File: config.mk
export PLATFORM = asap7
export DESIGN_NAME = spi_slave_if_flat
export DESIGN_NICKNAME = d
export VERILOG_FILES = /design/src/rtl/spi_wrapper_pkg.sv /design/src/rtl/spi_slave_if_if.sv /design/src/rtl/spi_miso_serializer.sv /design/src/rtl/spi_slave_if.sv /design/src/flat_wrapper.sv
export SDC_FILE = /design/constraint.sdc
export NUM_CORES = 1
export LEC_CHECK = 0
export ABC_AREA = 1
export BUFFER_PORTS_ARGS = -buffer_cell BUFx2_ASAP7_75t_R
export CAP_MARGIN = 0
export CORE_MARGIN = 2
export CORE_UTILIZATION = 51
export CORNER = BC
export DETAILED_ROUTE_END_ITERATION = 7
export MAX_ROUTING_LAYER = M5
export PLACE_DENSITY = 0.71
export SYNTH_ARGS = -nofsm -noshare
export SYNTH_HDL_FRONTEND = slang
export SYNTH_HIERARCHICAL = 1
export SYNTH_MINIMUM_KEEP_SIZE = 0
export SYNTH_SLANG_ARGS = --single-unit
File: constraint.sdc
# times in ps, capacitances in fF
create_clock -name clk -period 630 [get_ports clk]
set_input_delay 63 -clock clk [delete_from_list [all_inputs] [get_ports clk]]
set_output_delay 63 -clock clk [all_outputs]
set_load 1 [all_outputs]
File: src/rtl/spi_wrapper_pkg.sv
// Shared types and constants for the SPI wrapper front end.
package spi_wrapper_pkg;

  localparam int unsigned FRAME_W_DEF = 10;
  localparam int unsigned DATA_W_DEF  = 8;

  typedef enum logic [2:0] {
    IDLE,
    CHK_CMD,
    WRITE,
    READ_ADD,
    READ_DATA
  } spi_state_e;

  localparam logic [1:0] CMD_WR_ADDR = 2'b00;
  localparam logic [1:0] CMD_WR_DATA = 2'b01;
  localparam logic [1:0] CMD_RD_ADDR = 2'b10;
  localparam logic [1:0] CMD_RD_DATA = 2'b11;

endpackage

File: src/rtl/spi_slave_if_if.sv
// Signal bundle between the SPI pins/RAM and spi_slave_if.
// frame_err exists only when SPI_FRAME_ERR_EN is defined.
interface spi_slave_if_if #(
  parameter int unsigned FRAME_W = spi_wrapper_pkg::FRAME_W_DEF,
  parameter int unsigned DATA_W  = spi_wrapper_pkg::DATA_W_DEF
) ();

  logic               SS_n;
  logic               MOSI;
  logic               MISO;
  logic [FRAME_W-1:0] rx_data;
  logic               rx_valid;
  logic [DATA_W-1:0]  tx_data;
  logic               tx_valid;
`ifdef SPI_FRAME_ERR_EN
  logic               frame_err;
`endif

  modport slave (
    input  SS_n, MOSI, tx_data, tx_valid,
    output MISO, rx_data, rx_valid
`ifdef SPI_FRAME_ERR_EN
    , output frame_err
`endif
  );

  modport master (
    output SS_n, MOSI, tx_data, tx_valid,
    input  MISO, rx_data, rx_valid
`ifdef SPI_FRAME_ERR_EN
    , input frame_err
`endif
  );

endinterface

File: src/rtl/spi_miso_serializer.sv
// Latches RAM read data on load and shifts it out MSB first on MISO, one bit per cycle.
module spi_miso_serializer #(
  parameter int unsigned DATA_W = spi_wrapper_pkg::DATA_W_DEF
) (
  input  logic              clk,
  input  logic              rst_n,
  input  logic              i_load,
  input  logic              i_clear,
  input  logic [DATA_W-1:0] i_data,
  output logic              o_miso,
  output logic              o_busy,
  output logic              o_done
);

  localparam int unsigned CNT_W = $clog2(DATA_W);

  logic [DATA_W-1:0] r_shift;
  logic [CNT_W-1:0]  r_cnt;
  logic              r_busy;
  logic              r_miso;

  // Last bit is on the wire when the counter reaches zero.
  assign o_done = r_busy && (r_cnt == '0) && !i_clear;
  assign o_busy = r_busy;
  assign o_miso = r_miso;

  always_ff @(posedge clk or negedge rst_n) begin
    if (!rst_n) begin
      r_shift <= '0;
      r_cnt   <= '0;
      r_busy  <= 1'b0;
      r_miso  <= 1'b0;
    end else if (i_clear) begin
      r_cnt  <= '0;
      r_busy <= 1'b0;
      r_miso <= 1'b0;
    end else if (i_load) begin
      r_miso  <= i_data[DATA_W-1];
      r_shift <= {i_data[DATA_W-2:0], 1'b0};
      r_cnt   <= CNT_W'(DATA_W - 1);
      r_busy  <= 1'b1;
    end else if (r_busy) begin
      if (r_cnt != '0) begin
        r_miso  <= r_shift[DATA_W-1];
        r_shift <= {r_shift[DATA_W-2:0], 1'b0};
        r_cnt   <= r_cnt - 1'b1;
      end else begin
        r_miso <= 1'b0;
        r_busy <= 1'b0;
      end
    end
  end

endmodule

File: src/rtl/spi_slave_if.sv
// SPI slave front end: frame FSM, MOSI deserialiser and read-pair tracking.
// Optional frame_err output enabled by defining SPI_FRAME_ERR_EN.
module spi_slave_if #(
  parameter int unsigned FRAME_W = spi_wrapper_pkg::FRAME_W_DEF,
  parameter int unsigned DATA_W  = spi_wrapper_pkg::DATA_W_DEF
) (
  input logic           clk,
  input logic           rst_n,
  spi_slave_if_if.slave bus
);
  import spi_wrapper_pkg::*;

  localparam int unsigned     CNT_W    = $clog2(FRAME_W + 2);
  localparam logic [CNT_W-1:0] CNT_FULL = CNT_W'(FRAME_W);
  localparam logic [CNT_W-1:0] CNT_DONE = CNT_W'(FRAME_W + 1);

  spi_state_e         r_state;
  logic [CNT_W-1:0]   r_cnt;
  logic [FRAME_W-1:0] r_shift;
  logic [FRAME_W-1:0] r_rx_data;
  logic               r_rx_valid;
  logic               r_rd_addr_seen;
  logic               r_tx_taken;

  logic w_abort;
  logic w_load;
  logic w_ser_miso;
  logic w_ser_busy;
  logic w_ser_done;

  assign w_abort = (r_state != IDLE) && bus.SS_n;
  // RAM data is only accepted once per read-data frame, after its rx_valid.
  assign w_load  = (r_state == READ_DATA) && (r_cnt == CNT_DONE) && bus.tx_valid &&
                   !r_tx_taken && !w_ser_busy && !bus.SS_n;

  always_ff @(posedge clk or negedge rst_n) begin
    if (!rst_n) begin
      r_state        <= IDLE;
      r_cnt          <= '0;
      r_shift        <= '0;
      r_rx_data      <= '0;
      r_rx_valid     <= 1'b0;
      r_rd_addr_seen <= 1'b0;
      r_tx_taken     <= 1'b0;
    end else begin
      r_rx_valid <= 1'b0;
      if (w_abort) begin
        r_state <= IDLE;
        r_cnt   <= '0;
      end else begin
        case (r_state)
          IDLE: begin
            if (!bus.SS_n) begin
              r_state    <= CHK_CMD;
              r_cnt      <= '0;
              r_tx_taken <= 1'b0;
            end
          end
          CHK_CMD: begin
            r_shift <= {r_shift[FRAME_W-2:0], bus.MOSI};
            r_cnt   <= CNT_W'(1);
            if (!bus.MOSI)          r_state <= WRITE;
            else if (r_rd_addr_seen) r_state <= READ_DATA;
            else                     r_state <= READ_ADD;
          end
          default: begin
            if (r_cnt < CNT_FULL) begin
              r_shift <= {r_shift[FRAME_W-2:0], bus.MOSI};
              r_cnt   <= r_cnt + 1'b1;
            end else if (r_cnt == CNT_FULL) begin
              r_cnt      <= CNT_DONE;
              r_rx_valid <= 1'b1;
              r_rx_data  <= r_shift;
              if (r_state == READ_ADD) r_rd_addr_seen <= 1'b1;
            end
            if (w_load)     r_tx_taken     <= 1'b1;
            if (w_ser_done) r_rd_addr_seen <= 1'b0;
          end
        endcase
      end
    end
  end

  spi_miso_serializer #(
    .DATA_W (DATA_W)
  ) u_ser (
    .clk     (clk),
    .rst_n   (rst_n),
    .i_load  (w_load),
    .i_clear (w_abort),
    .i_data  (bus.tx_data),
    .o_miso  (w_ser_miso),
    .o_busy  (w_ser_busy),
    .o_done  (w_ser_done)
  );

  assign bus.MISO     = w_ser_miso;
  assign bus.rx_data  = r_rx_data;
  assign bus.rx_valid = r_rx_valid;

`ifdef SPI_FRAME_ERR_EN
  logic r_frame_err;

  always_ff @(posedge clk or negedge rst_n) begin
    if (!rst_n) begin
      r_frame_err <= 1'b0;
    end else begin
      r_frame_err <= 1'b0;
      if (w_abort && ((r_cnt != CNT_DONE) || w_ser_busy)) begin
        r_frame_err <= 1'b1;
      end else if (!w_abort && (r_state == READ_DATA) && (r_cnt == CNT_W'(1)) &&
                   !bus.MOSI) begin
        // Read-data route chosen but the command's low bit says otherwise.
        r_frame_err <= 1'b1;
      end
    end
  end

  assign bus.frame_err = r_frame_err;
`endif

endmodule

File: src/flat_wrapper.sv
// flat-port wrapper written by rule: the top's interface ports become plain ports
module spi_slave_if_flat import spi_wrapper_pkg::*;
#(
  parameter int unsigned FRAME_W = spi_wrapper_pkg::FRAME_W_DEF,
  parameter int unsigned DATA_W  = spi_wrapper_pkg::DATA_W_DEF
)
  (clk, rst_n, bus_SS_n, bus_MOSI, bus_tx_data, bus_tx_valid, bus_MISO, bus_rx_data, bus_rx_valid);
  spi_slave_if_if #(.FRAME_W(FRAME_W), .DATA_W(DATA_W)) bus_i ();
  input logic clk;
  input logic rst_n;
  input wire logic [$bits(bus_i.SS_n)-1:0] bus_SS_n;
  input wire logic [$bits(bus_i.MOSI)-1:0] bus_MOSI;
  input wire logic [$bits(bus_i.tx_data)-1:0] bus_tx_data;
  input wire logic [$bits(bus_i.tx_valid)-1:0] bus_tx_valid;
  output wire logic [$bits(bus_i.MISO)-1:0] bus_MISO;
  output wire logic [$bits(bus_i.rx_data)-1:0] bus_rx_data;
  output wire logic [$bits(bus_i.rx_valid)-1:0] bus_rx_valid;
  assign bus_i.SS_n = bus_SS_n;
  assign bus_i.MOSI = bus_MOSI;
  assign bus_i.tx_data = bus_tx_data;
  assign bus_i.tx_valid = bus_tx_valid;
  assign bus_MISO = bus_i.MISO;
  assign bus_rx_data = bus_i.rx_data;
  assign bus_rx_valid = bus_i.rx_valid;
  spi_slave_if #(.FRAME_W(FRAME_W), .DATA_W(DATA_W)) u_core (.clk(clk), .rst_n(rst_n), .bus(bus_i));
endmodule
# [Yosys cells after proc, flatten, opt, wreduce, memory -nomap -nowiden]
# Index checks and enable logic that the tools add are counted.
[word_totals] ff_bits=43 inputBits=13 output_inout_bits=12 word_cells=100
[classes] add_sub_neg=2 n_lt_le_gt_ge=1 n_eq_ne=8 n_mux=38 n_bitwise=5 reduce_logical=35
[op_table] operator="$mux 3" n=8
[op_table] operator="$mux 8" n=3
[op_table] operator="$pmux 10 s2" n=1
[op_table] operator="$mux 1" n=18
[op_table] operator="$mux 4" n=4
[op_table] operator="$reduce_bool 3->1" n=5
[op_table] operator="$reduce_bool 2->1" n=6
[op_table] operator="$mux 10" n=1
[op_table] operator="$eq 4x4->1 const B" n=2
[op_table] operator="$logic_and 1x1->1" n=8
[op_table] operator="$pmux 4 s2" n=1
[op_table] operator="$reduce_and 4->1" n=2
[op_table] operator="$logic_not 3->1" n=2
[op_table] operator="$pmux 3 s2" n=1
[op_table] operator="$reduce_and 2->1" n=3
[op_table] operator="$reduce_and 3->1" n=2
[op_table] operator="$not 1->1" n=5
[op_table] operator="$reduce_and 5->1" n=1
[op_table] operator="$reduce_bool 5->1" n=1
[op_table] operator="$add 4x1->4 const B" n=1
[op_table] operator="$logic_not 1->1" n=4
[op_table] operator="$lt 4x4->1 const B" n=1
[op_table] operator="$ne 2x2->1 const B" n=2
[op_table] operator="$eq 3x1->1 const B" n=1
[op_table] operator="6 further kinds" n=6

# [Depth between registers and ports, before layout]
# Gate-level depths: netlist of the first run.
[logic_depth] word_depth=8 depth_mapped=11 ltp_nobuf=10

# [Modules after synthesis]
# Netlist of the first run, hierarchy kept.
[modules_own_cells] module="spi_slave_if" n_inst=1 cells_each=162 area_each_um2=24.115 seq_area_each_um2=11.372
[modules_own_cells] module="spi_miso_serializer" n_inst=1 cells_each=88 area_each_um2=12.670 seq_area_each_um2=4.549

# [Worst setup path after synthesis of the first run]
# Ideal clock, no wire load.
[synth_timing] path_kind="register to register" from="reg u_core.r_cnt[2]" to="reg u_core.u_ser.r_cnt[1]" setup_time_ps=14.9 t_arrival_ps=196.0 required_time_ps=615.1 setup_slack_ps=419.1 stages_incl_launch_ff=12 path_buffers=2 period_less_slack_ps=210.9 cell_sequence="DFFASRHQNx1 INVx1 NOR2x1 AND4x1 NAND2x1 INVx1 BUFx6f INVx2 AOI21x1 BUFx12f NAND2x2 NAND2x2"
[synth_between] elab_chain_cells=8 elab_cells_between_ends=11 cone_classes="1 x eq/ne; 2 x mux; 8 x reduce/logical"
[synth_lines] item="start: declaration" line_no="spi_slave_if.sv:18" text="logic [CNT_W-1:0] r_cnt;"
[synth_lines] item="start signal: assignment" line_no="spi_slave_if.sv:69" text="r_cnt <= r_cnt + 1'b1;"
[synth_lines] item="$eq 4x4->1 (*)" line_no="spi_slave_if.sv:33" text="assign w_load = (r_state == READ_DATA) && (r_cnt == CNT_DONE) && bus.tx_valid &&"
[synth_lines] item="$logic_and 1x1->1 (*) (3 in a row)" line_no="spi_slave_if.sv:33"
[synth_lines] item="$logic_and 1x1->1 (*) (2 in a row)" line_no="spi_slave_if.sv:34" text="!r_tx_taken && !w_ser_busy && !bus.SS_n;"
[synth_lines] item="via u_core.w_load" line_no="spi_slave_if.sv:26" text="logic w_load;"
[synth_lines] item="$reduce_bool 3->1 (no line) or $mux 3 (tied branches)"
[synth_lines] item="$reduce_and 2->1 (no line) or $mux 3 (tied branches)"
[synth_lines] item="end signal: assignment" line_no="spi_miso_serializer.sv:40" text="r_cnt <= CNT_W'(DATA_W - 1);"
[synth_lines] item="end signal: assignment" line_no="spi_miso_serializer.sv:46" text="r_cnt <= r_cnt - 1'b1;"
[synth_lines] item="end: declaration" line_no="spi_miso_serializer.sv:18" text="logic [CNT_W-1:0] r_cnt;"
# The timed path passes the listed nets; every way through them passes the cells marked *.
# A chain may end at the register's enable or synchronous reset.

# [Final worst setup path of the first run]
[layout_timing] from="reg u_core.r_cnt[2]" to="reg u_core.u_ser.r_cnt[0]"
# The elaborated chain is that of the path after synthesis.

==> results of run 1 <==
stage by stage:
stage	utilization, %	power, W
4_1_cts	60.56	0.0003262
3_5_place_dp	59.68	0.0002784
2_1_floorplan	-	0.0002622
6_report	60.56	0.0003243
5_1_grt	60.56	0.0003372
3_3_place_gp	59.68	0.0002770
worst max path at each step:
stage                                           to  slack, ps  cells past startpoint
3_5_place_dp     u_core/u_ser/r_cnt[0]$_DFFE_PN0P_        316                      9
5_1_grt        u_core/u_ser/r_shift[7]$_DFFE_PN0P_        313                      9
2_1_floorplan    u_core/u_ser/r_cnt[1]$_DFFE_PN0P_        419                     11
3_3_place_gp     u_core/u_ser/r_cnt[0]$_DFFE_PN0P_        317                      9
6_report         u_core/u_ser/r_cnt[0]$_DFFE_PN0P_        327                      9
4_1_cts          u_core/u_ser/r_cnt[0]$_DFFE_PN0P_        325                      9
worst reg2reg max path: stages (launching register included):
cell and delay, ps:
DFFASRHQNx1 53, INVx1 21, NOR2x1 12, AND4x1 24, NAND2x1 10, INVx1 54, INVx2 23, AOI21x1 66
NAND2x1 15, NAND2x1 13
sequential cells by signal, indices dropped and copies added (netlist names), 3 cells and up:
signal                cells
u_core/r_shift           10
u_core/u_ser/r_cnt        3
u_core/bus.rx_data       10
u_core/r_cnt              4
u_core/u_ser/r_shift      7
u_core/r_state            3
power groups by stage:
stage	clock network, W	logic (W)	registers (W)
2_1_floorplan	0	0.000125	0.000137
3_3_place_gp	0	0.000137	0.000140
3_5_place_dp	0	0.000138	0.000140
4_1_cts	0.0000499	0.000138	0.000138
5_1_grt	0.0000526	0.000145	0.000140
6_report	0.0000491	0.000137	0.000138
kinds of logic after synthesis:
| group | after synthesis | share of synthesized area [%] |
|---|---|---|
| buffers and inverters | 52 | 9.433 |
| XOR/XNOR | 1 | 0.4360 |
| AND/OR/NAND/NOR | 83 | 25.80 |
| other | 2 | 0.2378 |
| flip-flops | 42 | 43.28 |
| AO/OA/AOI/OAI | 70 | 20.81 |
routing by layer:
layer | vias to the layer above | global-route usage (%)
M6 | 0 | -
M3 | 77 | 8.635
M5 | 0 | 1.467
M7 | - | -
M4 | 17 | 1.770
M2 | 1204 | 10.61
M1 | 866 | -
layout make-up:
type	count	area, sq um	area share, %
tap	60	1.750	4.234
multi-input combinational	154	17.31	41.88
sequential	42	15.92	38.53
timing repair buffer	24	1.750	4.234
clock inverter	2	0.1604	0.3881
tie	42	1.837	4.446
clock buffer	6	0.4374	1.059
inverter	45	2.158	5.222
synthesized netlist by cell type:
library cell  count
XNOR2x2           1
TIEHIx1           2
INVx1            38
NAND2x1          17
NOR3x1            1
NOR2x2            2
BUFx4f            2
AND2x2            4
NAND2x2          28
NAND3x1           5
DFFASRHQNx1      42
INVx2             4
OR4x1             1
INVx6             1
OR2x2             2
AOI21x1          10
AND4x1            2
NOR2x1           19
AND3x1            2
AO21x2            1
AOI211x1          1
INVx3             2
OAI21x1          37
BUFx6f            2
AO21x1           17
OA21x2            4
BUFx12f           3
==> results.toml, run 1 <==
[yosys]
synthCells = 250
syn_avg_cell_area_sq_um = 0.1471
yosysUniqueCellTypes = 27
yosysSeqAreaShare_pct = 43.28
yosysTopAreaCell = "DFFASRHQNx1"
synth_area_leaders = "DFFASRHQNx1 43%, OAI21x1 12%, NAND2x2 11%"
syn_area_sq_um = 36.79
yosys_warnings = 34
synth-seq-cells = 42
synth_top_area_share_pct = 43.28

[drt]
num_vias = 2164
remaining_drc_errors = 0
m3_length_um = 263
routedWlPerCell_um = 1.493
dr_wl_m4_um = 44
drt-vias-per-instance = 5.771
wl_um = 560
m2_length_um = 232
antenna_left = 0
drt_iter0_drc = 22
firstDrtPassIters = 3
top_layer = "M5"

[cts]
clk_pin_slew_ps = 30
cts_root_buf = "BUFx2"
numCtsBuffers = 5
cts_setup_buffers = 0
clk-insertion-delay-late_ps = 40
htreeDepth = 2
cts_tree = "built"
cts.sinks = 42
cts_buffer_depth = 2
cts_resized = 0
cts_hold_buf = 0

[floorplan]
die_x_um = 12.49
die_area_sq_um = 156.1
core_area_sq_um = 68.23
initial_core_util_pct = 53.91
die_h_um = 12.49
io_pins = 25
rows = 30

[worst_setup_path]
start_kind = "register"
r2r-start = "u_core/r_cnt[2]$_DFFE_PN0P_"
crit_required_ps = 656
reg2reg_depth = 9
r2r_slack_ps = 327
critPathBufInv = 3
crit_type = "reg2reg"
r2r-end = "u_core/u_ser/r_cnt[0]$_DFFE_PN0P_"
path_delay_family = "buffers and inverters"
critical_path.slowest_cell = "AOI21x1"
path_common_cell = "NAND2x1"
crit_arrival_ps = 329
crit_fanout = 18
cp_cell_sequence = "INVx1 > NOR2x1 > AND4x1 > NAND2x1 > INVx1 > INVx2 > AOI21x1 > NAND2x1 > NAND2x1"
crit_path_start = "u_core/r_cnt[2]$_DFFE_PN0P_"
cp_slowest_stage_delay_ps = 65
critPathCaptureType = "register"

[hold_path]
worstHoldEndpoint = "u_core/bus.rx_data[8]$_DFFE_PN0P_"
hold_depth = 1
hp-class = "reg2reg"
hp-start = "u_core/r_shift[8]$_DFFE_PN0P_"

[placed_design]
routabilityCongestion = 0.5564
dpl_worst_slack_ps = 315.9
post-place-cells = 367
dp_hpwl_um = 413.8
port_buffers = 24
dpl_cell_area_sq_um = 40.72

[timing]
tns_ps = 0
min_period_ps = 303.0
rsz0062_at_grt = "false"
relSlewSlack_pct = 55.43
clock.fmax_mhz = 3301
hold_violations = 0
fin_worst_skew_ps = 3.596
setup_slack_ps = 327.0
setup_viol = 0
drv_slew = 0
tightest_slew_ps = 142.6
whs_ps = 35.20
post-route-period-util_pct = 48.09

[power]
clkPwrFrac_pct = 15.1
swShare_pct = 44.30
power_frac_comb_pct = 42.4
power_switching_w = 0.0001436
power_frac_seq_pct = 42.5
power-per-cell-area_mw_per_mm2 = 7848
peakVddDrop_uv = 1816
p_leak_nw = 19.83
p_int_w = 0.0001806

[global_route]
first_global_vias = 2056
grt_max_degree = 43
overflow = 0
grt_pass1_wl_um = 931
grt_usage_pct = 5.987

[final_layout]
final_layout_size_suffix_gt1_share_pct = 25.71
antennaDiodeCount = 0
design_area_sq_um = 41.32
fillers = 386
finalNonFillerCells = 375
mostFrequentLayoutCells = "42 x DFFASRHQNx1, 42 x TIEHIx1, 38 x INVx1"
nNetsFinal = 327
area_delta_synth_final_pct = 12.33

[status]
status = "finished clean"

[flow_run]
max_cap_violations = 0
No activity file was read; power rests on OpenSTA's default activity.
==> inputs of run 2 (changes only) <==
PLACE_DENSITY = 0.73   (was 0.71)
clock period = 250 ps   (was 630 ps; I/O delays follow)
==> run 2 against run 1 <==
Against the previous run:
- wire length fell by 2.7%
- global-route usage grew 0.065 points
- cell count rose by 1.9%
- utilization grew 1.5 points
- non-clock buffer count increased by 7
- register-to-register slack got worse by 300 ps
- clock skew decreased by 0.45 ps
- first-iteration DRC count increased to 2.8 times the previous value
- sequential power rose to 2.5 times the previous value
- cell area rose by 2.4%
- combinational power rose to 2.5 times the previous value
==> results.toml, run 2 (same netlist as run 1, synthesis figures left out) <==
[status]
status = "finished clean"

[power]
p_total_w = 0.0008632
peakVddDrop_uv = 4360
power-per-cell-area_mw_per_mm2 = 20390
p_leak_nw = 21.16

[worst_setup_path]
crit_path_start = "u_core/r_cnt[2]$_DFFE_PN0P_"
critPathCaptureType = "register"
cp_cell_sequence = "INVx1 > NOR2x1 > AND4x1 > NAND2x1 > INVx1 > BUFx3 > AOI21x1 > BUFx6f > OAI21x1 > NAND2x2"
critPathBufInv = 4
r2r_slack_ps = 25
path_delay_family = "buffers and inverters"
crit_required_ps = 277
crit_fanout = 17
crit_arrival_ps = 252
crit_type = "reg2reg"
cp_num_cells = 10
path_common_cell = "INVx1"
r2r-start = "u_core/r_cnt[2]$_DFFE_PN0P_"
cp_slowest_stage_delay_ps = 53
critical_path.slowest_cell = "DFFASRHQNx1"
start_kind = "register"
r2r-end = "u_core/u_ser/r_shift[6]$_DFFE_PN0P_"
reg2reg_depth = 10
crit_end = "u_core/u_ser/r_shift[6]$_DFFE_PN0P_"

[timing]
setup_viol = 0
tightest_slew_ps = 138.1
rsz0062_at_grt = "false"
tns_ps = 0
hold_violations = 0
fin_worst_skew_ps = 3.143
drv_slew = 0
relSlewSlack_pct = 56.83
min_period_ps = 224.7
clock.fmax_mhz = 4450
post-route-period-util_pct = 89.89

[floorplan]
die_x_um = 12.49
rows = 30
die_area_sq_um = 156.1
io_pins = 25
core_area_sq_um = 68.23
initial_core_util_pct = 53.91
die_h_um = 12.49

[drt]
top_layer = "M5"
drt_iter0_drc = 62
m3_length_um = 257
routedWlPerCell_um = 1.427
num_vias = 2177
antenna_left = 0
remaining_drc_errors = 0
m2_length_um = 225
firstDrtPassIters = 2
drt-vias-per-instance = 5.699
wl_um = 545
dr_wl_m4_um = 38

[final_layout]
nNetsFinal = 334
design_area_sq_um = 42.33
area_delta_synth_final_pct = 15.06
final_layout_size_suffix_gt1_share_pct = 27.33
antennaDiodeCount = 0
mostFrequentLayoutCells = "42 x DFFASRHQNx1, 42 x TIEHIx1, 38 x INVx1"
fillers = 371

[placed_design]
dp_hpwl_um = 429.4
dpl_cell_area_sq_um = 41.13
port_buffers = 24
routabilityCongestion = 0.5505

[cts]
cts_root_buf = "BUFx2"
cts_buffer_depth = 2
clk-insertion-delay-late_ps = 40
numCtsBuffers = 5
htreeDepth = 2
cts_resized = 0
cts.sinks = 42
clk_pin_slew_ps = 28
cts_tree = "built"

[global_route]
first_global_vias = 2101
grt_pass1_wl_um = 947
grt_max_degree = 43
overflow = 0
grt_usage_pct = 6.053

[hold_path]
hp-class = "in2async"

[flow_run]
max_cap_violations = 0
[run 2: changes by cell type in the layout (fill, tap and decap cells not counted), sizes merged]
| cell | before | now |
|---|---|---|
| BUF | 30 | 38 |
| INV | 47 | 46 |
[run 2: worst register-to-register path: cells and delay by family, from the launching register on]
| family | cells | stage delay, ps |
|---|---|---|
| AO/OA/AOI/OAI | 2 | 32 |
| buffers and inverters | 4 | 80 |
| flip-flops | 1 | 53 |
| AND/OR/NAND/NOR | 4 | 47 |
[run 2: layout make-up]
cell class,instances,area [sq um],share of cell area (%)
tie cells,42,1.837,4.340
repair buffers,31,2.449,5.787
clock inverters,1,0.07290,0.1722
clock buffers,7,0.8311,1.963
well taps,60,1.750,4.134
flip-flops and latches,42,15.92,37.62
multi-input cells,154,17.31,40.89
inverters,45,2.158,5.098
[run 2: where the power goes]
| group | switching [W] | internal (W) | leakage, nW | total, W |
|---|---|---|---|---|
| sequential | 0.0000638 | 0.000283 | 4.49 | 0.000346 |
| clock | 0.0000845 | 0.0000836 | 0.723 | 0.000168 |
| combinational | 0.000211 | 0.000138 | 15.9 | 0.000349 |
| total | 0.000359 | 0.000504 | 21.2 | 0.000863 |
[run 2: repair_timing]
item | in CTS | in global routing
hold buffers | 2 | 0
endpoints found under the hold margin | 2 | 0
setup endpoints to repair | 0 | 5
setup buffers | 0 | 1
[run 2: metrics by stage]
step	hold WS [ps]	util, %	std cells	setup WS (ps)
detailed placement	38.35	60.28	371	17.20
CTS	4.827	61.82	381	11.67
global route	3.844	62.03	382	14.24
floorplan	8.097	-	290	39.08
global placement	37.63	60.28	371	20.39
finish	2.435	62.03	382	25.28
[run 2: layer usage]
metal  vias up  GRT usage (%)
M6           0              -
M1         880              -
M5           0          1.760
M3          87          8.675
M4          19          1.614
M2        1191          10.71
M7           -              -
[run 2: worst min-delay path by stage]
| stage | cells past startpoint | to | from |
|---|---|---|---|
| final | 1 | u_core/u_ser/o_busy$_DFF_PN0_ | rst_n |
| after global routing | 3 | u_core/r_state[0]$_DFFE_PN0P_ | bus_SS_n |
| after CTS | 3 | u_core/r_state[0]$_DFFE_PN0P_ | bus_SS_n |
| after detailed placement | 1 | u_core/bus.rx_data[8]$_DFFE_PN0P_ | u_core/r_shift[8]$_DFFE_PN0P_ |
| after global placement | 1 | u_core/bus.rx_data[8]$_DFFE_PN0P_ | u_core/r_shift[8]$_DFFE_PN0P_ |
| after floorplan | 0 | u_core/bus.rx_data[0]$_DFFE_PN0P_ | rst_n |
